[src/rtl/network_pkg.sv]
// Shared network-wide constants and types for the rate-coding input stage.
package network_pkg;

  localparam int INPUT_SIZE       = 4;
  localparam int PIXEL_WIDTH      = 8;
  localparam int TICK_DIV_DEFAULT = 25;
  localparam int STEP_W_DEFAULT   = 8;

  typedef enum logic [1:0] {
    IDLE  = 2'd0,
    START = 2'd1,
    RUN   = 2'd2,
    DONE  = 2'd3
  } sched_state_t;

  typedef logic [PIXEL_WIDTH-1:0] pixel_frame_t [INPUT_SIZE];

endpackage

[src/rtl/pixel_frame_buffer.sv]
// Stream loader: collects one frame of pixels into a shadow buffer and holds it
// until the scheduler swaps it into the active register.
module pixel_frame_buffer #(
  parameter int INPUT_SIZE  = network_pkg::INPUT_SIZE,
  parameter int PIXEL_WIDTH = network_pkg::PIXEL_WIDTH
) (
  input  logic                              clk,
  input  logic                              rst_n,
  input  logic                              pix_valid,
  input  logic [PIXEL_WIDTH-1:0]            pix_data,
  input  logic                              pix_last,
  output logic                              pix_ready,
  input  logic                              swap,
  input  logic                              clear,
  output logic [INPUT_SIZE*PIXEL_WIDTH-1:0] shadow,
  output logic                              shadow_full,
  output logic                              frame_err
);
  import network_pkg::*;

  localparam int IW = (INPUT_SIZE > 1) ? $clog2(INPUT_SIZE) : 1;
  localparam logic [IW-1:0] IDX_LAST = IW'(INPUT_SIZE - 1);

  logic [IW-1:0] idx;
  logic          accept;
  logic          frame_end;

  // Handshake: a pixel transfers in any cycle where pix_valid && pix_ready.
  // pix_ready depends only on shadow occupancy, never on pix_valid.
  assign pix_ready = !shadow_full;
  assign accept    = pix_valid && pix_ready && !clear;
  assign frame_end = pix_last || (idx == IDX_LAST);

  always_ff @(posedge clk or negedge rst_n) begin
    if (!rst_n) begin
      shadow      <= '0;
      idx         <= '0;
      shadow_full <= 1'b0;
      frame_err   <= 1'b0;
    end else if (clear) begin
      idx         <= '0;
      shadow_full <= 1'b0;
      frame_err   <= 1'b0;
    end else begin
      if (swap) shadow_full <= 1'b0;
      if (accept) begin
        // An early pix_last zero-fills the tail so stale pixels never reach the encoder.
        for (int j = 0; j < INPUT_SIZE; j++) begin
          if (IW'(j) == idx)
            shadow[j*PIXEL_WIDTH +: PIXEL_WIDTH] <= pix_data;
          else if (pix_last && (IW'(j) > idx))
            shadow[j*PIXEL_WIDTH +: PIXEL_WIDTH] <= '0;
        end
        if (frame_end) begin
          shadow_full <= 1'b1;
          idx         <= '0;
          if (pix_last != (idx == IDX_LAST)) frame_err <= 1'b1;
        end else begin
          idx <= idx + 1'b1;
        end
      end
    end
  end

endmodule

[src/rtl/spike_frame_scheduler.sv]
// Frame sequencer: swaps a loaded frame into the active register, then emits
// frame_start, a programmable number of step_tick pulses and frame_done.
module spike_frame_scheduler #(
  parameter int INPUT_SIZE  = network_pkg::INPUT_SIZE,
  parameter int PIXEL_WIDTH = network_pkg::PIXEL_WIDTH,
  parameter int TICK_DIV    = network_pkg::TICK_DIV_DEFAULT,
  parameter int STEP_W      = network_pkg::STEP_W_DEFAULT
) (
  input  logic                              clk,
  input  logic                              rst_n,
  input  logic                              pix_valid,
  input  logic [PIXEL_WIDTH-1:0]            pix_data,
  input  logic                              pix_last,
  output logic                              pix_ready,
  input  logic [STEP_W-1:0]                 cfg_steps,
  input  logic                              abort,
  output logic [INPUT_SIZE*PIXEL_WIDTH-1:0] pixel_value,
  output logic                              frame_start,
  output logic                              step_tick,
  output logic                              frame_done,
  output logic                              busy,
  output logic                              frame_err,
  output logic [1:0]                        state_dbg
);
  import network_pkg::*;

  localparam int TW = $clog2(TICK_DIV);
  localparam logic [TW-1:0] TICK_LAST = TW'(TICK_DIV - 1);
  localparam logic [TW-1:0] TICK_PRE  = TW'(TICK_DIV - 2);

  sched_state_t                       state;
  logic [TW-1:0]                      tick_cnt;
  logic [STEP_W-1:0]                  step_cnt;
  logic [STEP_W-1:0]                  steps_q;
  logic [INPUT_SIZE*PIXEL_WIDTH-1:0]  shadow;
  logic                               shadow_full;
  logic                               swap;

  assign swap      = (state == IDLE) && shadow_full && !abort;
  assign state_dbg = state;

  pixel_frame_buffer #(
    .INPUT_SIZE (INPUT_SIZE),
    .PIXEL_WIDTH(PIXEL_WIDTH)
  ) u_buffer (
    .clk        (clk),
    .rst_n      (rst_n),
    .pix_valid  (pix_valid),
    .pix_data   (pix_data),
    .pix_last   (pix_last),
    .pix_ready  (pix_ready),
    .swap       (swap),
    .clear      (abort),
    .shadow     (shadow),
    .shadow_full(shadow_full),
    .frame_err  (frame_err)
  );

  always_ff @(posedge clk or negedge rst_n) begin
    if (!rst_n) begin
      state       <= IDLE;
      pixel_value <= '0;
      tick_cnt    <= '0;
      step_cnt    <= '0;
      steps_q     <= '0;
      frame_start <= 1'b0;
      step_tick   <= 1'b0;
      frame_done  <= 1'b0;
      busy        <= 1'b0;
    end else if (abort) begin
      state       <= IDLE;
      tick_cnt    <= '0;
      step_cnt    <= '0;
      frame_start <= 1'b0;
      step_tick   <= 1'b0;
      frame_done  <= 1'b0;
      busy        <= 1'b0;
    end else begin
      frame_start <= 1'b0;
      step_tick   <= 1'b0;
      frame_done  <= 1'b0;
      case (state)
        IDLE: begin
          if (shadow_full) begin
            pixel_value <= shadow;
            frame_start <= 1'b1;
            busy        <= 1'b1;
            state       <= START;
          end
        end
        START: begin
          steps_q  <= (cfg_steps == '0) ? STEP_W'(1) : cfg_steps;
          tick_cnt <= '0;
          step_cnt <= '0;
          state    <= RUN;
        end
        RUN: begin
          // step_tick is registered, so it is raised one count early to land on TICK_LAST.
          if (tick_cnt == TICK_LAST) begin
            tick_cnt <= '0;
            step_cnt <= step_cnt + 1'b1;
            if (step_cnt == steps_q - 1'b1) begin
              frame_done <= 1'b1;
              state      <= DONE;
            end
          end else begin
            tick_cnt  <= tick_cnt + 1'b1;
            step_tick <= (tick_cnt == TICK_PRE);
          end
        end
        DONE: begin
          busy  <= 1'b0;
          state <= IDLE;
        end
        default: state <= IDLE;
      endcase
    end
  end

endmodule

[config.mk]
export PLATFORM = asap7
export DESIGN_NAME = spike_frame_scheduler
export DESIGN_NICKNAME = d
export VERILOG_FILES = /design/src/rtl/network_pkg.sv /design/src/rtl/pixel_frame_buffer.sv /design/src/rtl/spike_frame_scheduler.sv
export SDC_FILE = /design/constraint.sdc
export NUM_CORES = 1
export LEC_CHECK = 0
export ABC_AREA = 1
export ABC_CLOCK_PERIOD_IN_PS = 470
export BUFFER_PORTS_ARGS = -buffer_cell BUFx2_ASAP7_75t_R
export CAP_MARGIN = 20
export CELL_PAD_IN_SITES_DETAIL_PLACEMENT = 1
export CELL_PAD_IN_SITES_GLOBAL_PLACEMENT = 1
export CORE_UTILIZATION = 53
export CORNER = BC
export CTS_BUF_LIST = BUFx8_ASAP7_75t_R
export DETAILED_ROUTE_END_ITERATION = 16
export GPL_ROUTABILITY_DRIVEN = 0
export GPL_TIMING_DRIVEN = 1
export PLACE_DENSITY_LB_ADDON = 0.1
export SYNTH_ARGS = -nofsm -noshare
export SYNTH_HDL_FRONTEND = slang
export SYNTH_HIERARCHICAL = 1
export SYNTH_MINIMUM_KEEP_SIZE = 0
export SYNTH_SLANG_ARGS = --single-unit
[constraint.sdc]
# times in ps, capacitances in fF
create_clock -name clk -period 470 [get_ports clk]
set_input_delay 94 -clock clk [delete_from_list [all_inputs] [get_ports clk]]
set_output_delay 94 -clock clk [all_outputs]
set_load 3 [all_outputs]
=== Word-level counts from Yosys, hierarchy flattened ===
Index checks and enable logic that the tools add are counted.

* Bits in registers: 95
* Word-level logic and storage cells: 111

* $add $sub $neg: 4
* Magnitude comparators: 3
* Equal/unequal tests: 14
* Muxes and demuxes: 42
* Bitwise logic cells: 1
* Reductions and logical operators: 31

{| class="wikitable"
|+ Operators by type and width
! kind !! number
|-
| 2-to-1 mux 8 bit || 9
|-
| AND reduction 3 bit || 7
|-
| 2-to-1 mux 1 bit || 20
|-
| one-hot mux 8 bit (2 select lines) || 1
|-
| 2-to-1 mux 2 bit || 7
|-
| nonzero test 2 bit || 6
|-
| equality test 5 bit, second input constant || 2
|-
| 2-to-1 mux 5 bit || 2
|-
| one-hot mux 5 bit (2 select lines) || 1
|-
| adder 8 x 1 -> 8 bit, second input constant || 1
|-
| equality test 8 bit || 1
|-
| logical NOT 8 bit || 1
|-
| one-hot mux 2 bit (4 select lines) || 1
|-
| subtractor 8 x 1 -> 8 bit, second input constant || 1
|-
| logical AND 1 bit || 7
|-
| equality test 2 bit, second input constant || 3
|-
| != test 3 bit, second input constant || 2
|-
| AND reduction 2 bit || 3
|-
| nonzero test 3 bit || 2
|-
| adder 5 x 1 -> 5 bit, second input constant || 1
|-
| equality test 2 bit, first input constant || 2
|-
| greater-than comparator 2 bit, first input constant || 2
|-
| logical NOT 2 bit || 2
|-
| != test 3 x 2 -> 1 bit, second input constant || 1
|-
| other kinds (9) || 10
|}

=== Longest topological paths before layout ===
Gate-level depths: netlist of the first run.

* Depth in word-level cells: 7
* Depth in mapped cells: 10
* Depth with buffers taken out: 9

=== By module ===
The synthesis of the first run kept the hierarchy.

{| class="wikitable"
|+ Modules (own cells, without submodules)
! module !! instances !! cells an instance !! area each (sq um) !! sequential area each (sq um)
|-
| spike_frame_scheduler || 1 || 342 || 46.977 || 22.366
|-
| pixel_frame_buffer || 1 || 181 || 27.002 || 13.647
|}

=== Worst setup path before layout of the first run ===
Ideal clock, no wire load.

* Path type: input to register
* Start: input port abort
* End: register step_cnt[5]
* Setup time: 15.1 ps
* Arrival time: 207.7 ps
* Data required time: 454.9 ps
* Slack: 247.1 ps
* Cell stages on the path: 8
* Buffers on the path: 1
* Path through: INVx1 AND3x1 BUFx3 AND2x4 NOR2x2 INVx3 NAND2x1 OAI21x1

* Cells in the longest elaborated chain, start to end: 2
* Elaborated cells on any way between the ends: 4
* Those cells by class: 1 x eq/ne; 1 x mux; 2 x reduce/logical

{| class="wikitable"
|+ RTL lines
! element !! RTL line !! RTL
|-
| start: declaration || spike_frame_scheduler.sv:16 || <nowiki>input logic abort,</nowiki>
|-
| != test 3 bit (no line) / nonzero test 3 bit (equally long branches) || n/a ||
|-
| AND reduction 2 bit (no line) || n/a ||
|-
| end signal: assignment || spike_frame_scheduler.sv:101 || <nowiki>step_cnt <= step_cnt + 1'b1;</nowiki>
|-
| end: declaration || spike_frame_scheduler.sv:33 || <nowiki>logic [STEP_W-1:0] step_cnt;</nowiki>
|}

Several ways; a longest one is shown, not always the timed one.
A chain may end at the register's enable or synchronous reset.

=== Worst setup path in the final report of the first run ===
* Start: register u_buffer.shadow_full
* End: register pixel_value[10]

* Cells in the longest elaborated chain, start to end: 1

{| class="wikitable"
|+ RTL lines
! element !! RTL line !! RTL
|-
| start: declaration || pixel_frame_buffer.sv:16 || <nowiki>output logic shadow_full,</nowiki>
|-
| start signal: assignment || pixel_frame_buffer.sv:38 || <nowiki>shadow_full <= 1'b0;</nowiki>
|-
| start signal: assignment || pixel_frame_buffer.sv:42 || <nowiki>shadow_full <= 1'b0;</nowiki>
|-
| start signal: assignment || pixel_frame_buffer.sv:45 || <nowiki>if (swap) shadow_full <= 1'b0;</nowiki>
|-
| AND reduction 3 bit (no line) || n/a ||
|-
| end signal: assignment || spike_frame_scheduler.sv:85 || <nowiki>pixel_value <= shadow;</nowiki>
|-
| end: declaration || spike_frame_scheduler.sv:17 || <nowiki>output logic [INPUT_SIZE*PIXEL_WIDTH-1:0] pixel_value,</nowiki>
|}

No other way between the ends.

==> metrics.txt, run 1 <==
CTS tree built; vias per inst 6.25; Routed Antenna Nets 0; hold_buf cts 0; simple logic cell fraction of the synthesized area 18.2%; Power Total 1.06 mW; Buffers & Inverters on Critical Path 1; largest net degree at the start of global routing 68; M3 Wirelength 640 microns; Worst Path Arrival 288 ps; HP Start step_cnt[3]; Inserted Diodes 0; Synth area leaders DFFASRHQNx1 49%, OAI21x1 12%, NOR2x1 7.2%; Worst Tran Pin Value 218 ps; Worst Setup Path Type flop to flop; CP max stage delay 107 ps; Leak 37.4 nW; reg2reg setup slack 219 ps; Synth top area share 48.7%; grt ovf 0; first-pass GRT wire length 2250 microns; Final setup viols 0; vias in the first global route 4631; Pwr Density 12400 nW/um^2; Syn Area/Cell 0.141 sq um; Worst Hold End step_cnt[3]; switch share 41.7%; Worst slew margin 32.0%; reg2reg start u_buffer/shadow_full; die height 13.8 microns; FF-to-FF End pixel_value[10]; unrepaired setup endpoints after global routing false; max-slew violations 0; critical path startpoint category flop; XOR/XNOR Fraction of Synth Area 1.32%; Post-Synthesis Cells 523; I/O pin count 61; CTS Sinks 95; Clock power frac 19.8%; TritonRoute pass-1 iters 3; Seq pwr share 40.3%; M4 routed WL 100 microns; Finished Layout Cells 758; clk buf depth 2; WL/cell 1.76 microns; P_int 619 uW; Max IR drop VDD 4910 uV; compound-cell area share of the yosys netlist 21.4%; die area 191 sq um; TritonCTS Buffers 9; setup TNS 0 ps; area of the multi-input gates 30.3 sq um; leading cell type in the layout, fill and taps excluded INVx1; CTS H-tree depth 3; period utilization 53.5%; crit end category flop; R2R depth 4; core area 137 sq um; CTS-repair resized insts 0; min-delay worst type flop to flop; post-CTS setup buffers 0; Place WS 181 ps; fmax 3980 MHz; CP max FO 67; initial core utilization 54.1%; Net Sw Power 442 uW; die width 13.8 microns; drt drc 0; Ys Warns 33; maxcap violations 0; Setup WS post-layout 219 ps; number of placed instances, taps included 742; commonest non-fill, non-tap cells in the layout 112 x INVx1, 95 x DFFASRHQNx1, 95 x TIEHIx1; sequential share of the synthesized area 48.7%; synthesized flop and latch total 95; DR iter-0 viols 53; status complete, no violations; hold depth 1; Sequential Area 36.0 sq um; CP required 506 ps; min Tclk post-route 251 ps; clock root cell BUFx8; port bufs 60; crit path cell chain INVx1, AND3x2, NOR2x1, AO21x1; Post-DP HPWL 995 microns; Netlist cell types 34; # rows 43; Total Routing Usage GR 9.03%; post-synthesis instance area 74.0 sq um; worst-skew pair later-pin latency 42 ps; CTS clk-pin slew, worst paths 14 ps; nets@finish 688; WL M2 549 microns; fill cell count 1034; main combinational cell family by area after synthesis compound AO/OA/AOI/OAI gates; critical path's slowest cell AND3x2; Final Hold Fails 0; Layout Area Growth over Synthesis 15.2%; Layout Skew 2.68 ps; kind of cell adding the most delay to the critical path simple AND/OR/NAND/NOR gates; Post-Route WL 1330 microns; DR vias 4740; leading area contributor after synthesis DFFASRHQNx1; post-synthesis adder-cell area fraction 0%; Logic pwr share 39.9%; share of layout cells above drive strength 1 17.6%
registers in the layout, indices dropped and copies added (netlist names):
name / flops
frame_done: 1
u_buffer/shadow_full: 1
step_tick: 1
pixel_value: 32
step_cnt: 8
u_buffer/frame_err: 1
state_dbg: 2
steps_q: 8
u_buffer/idx: 2
tick_cnt: 5
u_buffer/shadow: 32
frame_start: 1
busy: 1
power groups by stage:
stage          combinational, mW  clock [mW]  sequential [mW]
2_1_floorplan              0.400           0            0.397
3_3_place_gp               0.418           0            0.432
3_5_place_dp               0.426           0            0.433
4_1_cts                    0.427       0.212            0.428
5_1_grt                    0.448       0.220            0.433
6_report                   0.424       0.210            0.427
final cells by class:
cell class | count | share of cell area (%)
tie | 95 | 4.88
clock buffer | 10 | 2.05
timing repair buffer | 61 | 5.30
sequential | 95 | 42.3
tap | 86 | 2.94
multi-input combinational | 283 | 35.5
clock inverter | 6 | 0.496
inverter | 122 | 6.55
metal layers:
layer	GRT usage (%)	share of wire (%)
M7	0	0
M6	0	0
M5	2.82	3.2
M4	2.45	7.5
M3	17.4	48
M2	21.9	41
worst reg2reg max path, stage by stage, from the launching register on:
cell and delay, ps:
DFFASRHQNx1 61, INVx1 26, AND3x2 107, NOR2x1 32, AO21x1 20
kinds of logic after synthesis:
group,count (synthesis)
other,2
AND/OR/NAND/NOR,129
buffers and inverters,143
AO/OA/AOI/OAI,148
XOR/XNOR,6
flip-flops,95
worst max path at each step:
| stage | from | cells past startpoint | to |
|---|---|---|---|
| floorplan | abort | 8 | step_cnt[5] |
| detailed placement | abort | 5 | pixel_value[18] |
| global placement | abort | 5 | pixel_value[18] |
| CTS | u_buffer/shadow_full | 4 | pixel_value[10] |
| global route | u_buffer/shadow_full | 4 | pixel_value[10] |
| finish | u_buffer/shadow_full | 4 | pixel_value[10] |
cells in the mapped netlist (all sizes together):
library cell  instances
OAI21                77
BUF                  21
DFFASRHQN            95
NAND2                27
INV                 122
AND2                  9
TIEHI                 2
NOR2                 63
AO21                 52
OAI22                 1
AO32                  3
NAND3                10
OR4                   3
AOI21                10
AOI221                1
XOR2                  4
XNOR2                 2
OR5                   2
AND3                 11
AOI22                 1
OA21                  3
NOR3                  4
metrics by stage:
stage / area, sq um / hold slack, ps / utilization, %
final: 85.2 / 38.3 / 62.4
after detailed placement: 83.1 / 38.3 / 60.8
after CTS: 85.2 / 38.5 / 62.4
after global placement: 83.1 / 38.5 / 60.8
after global routing: 85.2 / 39.0 / 62.4
after floorplan: 78.0 / 36.9 / -
Note: power is estimated with default switching activity, not from simulation.
==> run 2, diff against run 1 <==
ABC_CLOCK_PERIOD_IN_PS = 206   (was 470)
CORE_UTILIZATION = 44   (was 53)
clock period = 206 ps   (was 470 ps; I/O delays follow)
==> metrics.txt, run 2 (synthesis results as in run 1) <==
Largest regs pixel_value: 32 flops, u_buffer/shadow: 32 flops; Max IR drop VDD 6330 uV; drt drc 0; setup TNS 0 ps; Worst Tran Pin Value 109 ps; vias in the first global route 4653; leading cell type in the layout, fill and taps excluded INVx1; R2R depth 7; die area 224 sq um; nets@finish 706; Layout Skew 3.31 ps; CTS clk-pin slew, worst paths 14 ps; Inserted Diodes 0; commonest non-fill, non-tap cells in the layout 111 x INVx1, 95 x DFFASRHQNx1, 95 x TIEHIx1; # rows 47; reg2reg setup slack 17 ps; Post-Route WL 1400 microns; min-delay worst type primary input to async pin; Leak 39.9 nW; CTS tree built; Worst slew margin 66.1%; status complete, no violations; fmax 5280 MHz; Layout Area Growth over Synthesis 18.9%; TritonCTS Buffers 9; Worst Path Arrival 219 ps; WL/cell 1.78 microns; Min Hold Slack 9.93 ps; Final Hold Fails 0; die height 15.0 microns; initial core utilization 45.2%; TritonRoute pass-1 iters 4; port bufs 60; Final setup viols 0; core area 164 sq um; largest net degree at the start of global routing 38; worst-skew pair later-pin latency 43 ps; Worst Setup Path Type flop to flop; Routed Antenna Nets 0; clock root cell BUFx8; period utilization 91.9%; CTS H-tree depth 3; Finished Layout Cells 783; DR iter-0 viols 84; grt ovf 0; number of placed instances, taps included 768; FF-to-FF End step_cnt[7]; Total Routing Usage GR 8.12%; CP required 236 ps; clk buf depth 2; min Tclk post-route 189 ps; first-pass GRT wire length 2340 microns; max-slew violations 0; Post-DP HPWL 1070 microns; post-CTS setup buffers 0; fill cell count 1159; reg2reg start state_dbg[1]; hold_buf cts 0; vias per inst 6.08; DR vias 4760; CTS Sinks 95; I/O pin count 61; CP max FO 10; die width 15.0 microns; CTS-repair resized insts 0; Pwr Density 28300 nW/um^2; maxcap violations 0; critical path startpoint category flop; unrepaired setup endpoints after global routing false; crit end category flop; share of layout cells above drive strength 1 19.7%
==> run 2: how the worst max path moves through the flow <==
stage	to	start	slack, ps	cells after the start
final	step_cnt[7]	state_dbg[1]	17	7
after detailed placement	step_cnt[7]	abort	19	8
after global routing	step_cnt[7]	state_dbg[1]	10	7
after floorplan	step_cnt[5]	state_dbg[1]	18	8
after global placement	step_cnt[7]	abort	22	8
after CTS	step_cnt[7]	state_dbg[1]	19	7
==> run 2: critical path, stage by stage, from the launching register on <==
cell	delay (ps)
DFFASRHQNx1	56
INVx3	13
AND3x1	29
AND2x4	22
NOR2x2	19
INVx3	17
NAND2x1	10
OAI21x1	6
==> run 2: layer usage <==
layer	wire (microns)	track usage (%)
M3	664	15.8
M7	0	0
M4	103	2.17
M6	0	0
M5	46	2.85
M2	582	19.1
==> run 2: layout make-up <==
type / instances / area [sq um] / share of cell area [%]
Sequential cell: 95 / 36.0 / 41.0
Multi-Input combinational cell: 283 / 30.3 / 34.4
Timing Repair Buffer: 79 / 6.68 / 7.59
Inverter: 122 / 5.58 / 6.35
Tie cell: 95 / 4.16 / 4.73
Tap cell: 94 / 2.74 / 3.12
Clock buffer: 11 / 1.92 / 2.19
Clock inverter: 4 / 0.554 / 0.630
==> run 2: power by group <==
| group | switching (mW) | leakage, nW | internal, mW | total, mW |
|---|---|---|---|---|
| Sequential | 0.152 | 10.0 | 0.790 | 0.941 |
| Combinational | 0.621 | 27.9 | 0.424 | 1.04 |
| Clock | 0.251 | 1.93 | 0.253 | 0.505 |
==> run 2: metrics by stage <==
step           util [%]  power, mW  area (sq um)  setup slack (ps)
6_report           53.7       2.49          87.9              16.8
5_1_grt            53.7       2.59          87.9              10.4
4_1_cts            53.7       2.51          87.9              18.6
3_5_place_dp       52.2       2.01          85.5              19.3
3_3_place_gp       52.2       1.99          85.5              21.9
2_1_floorplan         -       1.82          78.0              18.5
==> run 3, diff against run 2 <==
ABC_AREA = 0   (was 1)
==> metrics.txt, run 3 <==
hold_buf cts 0; main combinational cell family by area after synthesis compound AO/OA/AOI/OAI gates; crit end category flop; first-pass GRT wire length 2110 microns; Setup WS post-layout 11.6 ps; Place WS 14.5 ps; vias per inst 6.19; Final setup viols 0; vias in the first global route 4279; share of layout cells above drive strength 1 26.0%; critical path's slowest cell DFFASRHQNx1; WL M2 548 microns; most frequent CP cell AND5x1; TritonCTS Buffers 9; Post-synth top cells 95 x DFFASRHQNx1, 86 x INVx1, 45 x AO21x1; die height 14.3 microns; crit path cell chain INVx1, AND5x1, AND5x1, OA211x2, OR2x6; max layer used M5; simple logic cell fraction of the synthesized area 16.0%; die width 14.3 microns; initial core utilization 44.6%; DR vias 4364; Placed Area 77.9 sq um; Leak 36.4 nW; Max IR drop VDD 5650 uV; FF-to-FF End state_dbg[0]; post-synthesis adder-cell area fraction 0%; WL/cell 1.82 microns; Syn Area/Cell 0.151 sq um; setup TNS 0 ps; XOR/XNOR Fraction of Synth Area 3.62%; post-synthesis instance area 66.5 sq um; synthesized flop and latch total 95; worst-skew pair later-pin latency 42 ps; CTS H-tree depth 3; Inserted Diodes 0; post-CTS setup buffers 0; reg2reg start tick_cnt[4]; TritonRoute pass-1 iters 3; nets@finish 631; drt drc 0; commonest non-fill, non-tap cells in the layout 95 x DFFASRHQNx1, 95 x TIEHIx1, 87 x INVx1; clk buf depth 2; status complete, no violations; max-slew violations 0; Synth top area share 54.2%; clock root cell BUFx8; Post-Route WL 1280 microns; CTS-repair resized insts 0; M3 Wirelength 618 microns; sequential share of the synthesized area 54.2%; reg2reg setup slack 12 ps; Post-DP HPWL 970 microns; min Tclk post-route 194 ps; critical path startpoint category flop; Ys Warns 33; Synth area leaders DFFASRHQNx1 54%, AO21x1 5.9%, NOR2x1 5.8%; Worst slew margin 73.4%; Buffers & Inverters on Critical Path 1; Final Hold Fails 0; Netlist cell types 32; Routed Antenna Nets 0; Largest regs pixel_value: 32 flops, u_buffer/shadow: 32 flops; min-delay worst type primary input to async pin; largest net degree at the start of global routing 36; CP max FO 7; Worst Tran Pin Value 85.2 ps; CTS clk-pin slew, worst paths 15 ps; I/O pin count 61; # rows 45; port bufs 60; leading area contributor after synthesis DFFASRHQNx1; Worst Setup Path Type flop to flop; period utilization 94.4%; CTS Sinks 95; Total Routing Usage GR 7.96%; Async S/R FF share, synth 100%; top_reg_cell synth DFFASRHQNx1; die area 204 sq um; grt ovf 0; DR iter-0 viols 86; Layout Area Growth over Synthesis 20.8%; CTS tree built; fmax 5140 MHz; CP max stage delay 50 ps; M4 routed WL 72 microns; kind of cell adding the most delay to the critical path simple AND/OR/NAND/NOR gates; count leader, synth DFFASRHQNx1; R2R depth 5; Layout Skew 2.62 ps; unrepaired setup endpoints after global routing false; CP required 235 ps; Pwr Density 22000 nW/um^2; Post-Synthesis Cells 441; core area 149 sq um; Worst Path Arrival 223 ps; post-route cell area 80.3 sq um; compound-cell area share of the yosys netlist 17.2%; maxcap violations 0
[run 3: cell count changes in the layout (fill, tap and decap cells not counted), sizes merged, moves of 9 or more]
cell / previous run / this run
INV: 125 / 97
NAND2: 27 / 17
NAND3: 10 / 0
AO22: 0 / 24
NOR2: 63 / 44
XNOR2: 2 / 11
OAI21: 77 / 5
OA21: 3 / 18
[run 3: routing by layer]
layer,vias to the layer above,GRT usage (%)
M2,2490,18.8
M3,167,15.6
M4,43,1.85
M5,0,2.73
M6,0,0
M1,1664,-
M7,-,0
[run 3: power breakdown]
part / total (mW) / internal, mW / leakage (nW) / switching [mW]
clock network: 0.479 / 0.218 / 1.77 / 0.260
registers: 0.742 / 0.648 / 10.1 / 0.0942
logic: 0.542 / 0.274 / 24.6 / 0.268
total: 1.76 / 1.14 / 36.4 / 0.623
[run 3: worst reg2reg max path, delay by kind of cell (launching register included)]
kind | cells | stage delay, ps
and+or+nand+nor | 3 | 97
DFF | 1 | 50
buffers and inverters | 1 | 13
AOI/OAI and AO/OA | 1 | 22
[run 3: kinds of logic after synthesis]
family,count (synthesis)
AO/OA/AOI/OAI,107
XOR/XNOR,15
buffers and inverters,109
flip-flops,95
other,2
AND/OR/NAND/NOR,113
[run 3: worst max path at each step]
stage | start | to | cells past startpoint | slack, ps
floorplan | tick_cnt[3] | state_dbg[0] | 6 | 9
global placement | abort | state_dbg[0] | 6 | 17
detailed placement | abort | state_dbg[0] | 6 | 15
CTS | steps_q[2] | state_dbg[0] | 5 | 12
global route | tick_cnt[4] | state_dbg[0] | 5 | 7
finish | tick_cnt[4] | state_dbg[0] | 5 | 12
[run 3: cell type report]
type                       count  area, sq um
inverter                      91         4.08
tie                           95         4.16
sequential                    95         36.0
timing repair buffer          83         6.56
multi-input combinational    235         24.5
tap                           90         2.62
clock buffer                   9         1.57
clock inverter                 7        0.773
fill                        1065         68.7
[run 3: per-stage QoR]
step | total power, mW | hold slack [ps] | std cells | util, %
after CTS | 1.77 | 7.10 | 705 | 53.9
after global routing | 1.82 | 6.41 | 705 | 53.9
after floorplan | 1.16 | 24.3 | 534 | -
after global placement | 1.29 | 46.3 | 689 | 52.3
after detailed placement | 1.30 | 46.0 | 689 | 52.3
final | 1.76 | 5.96 | 705 | 53.9
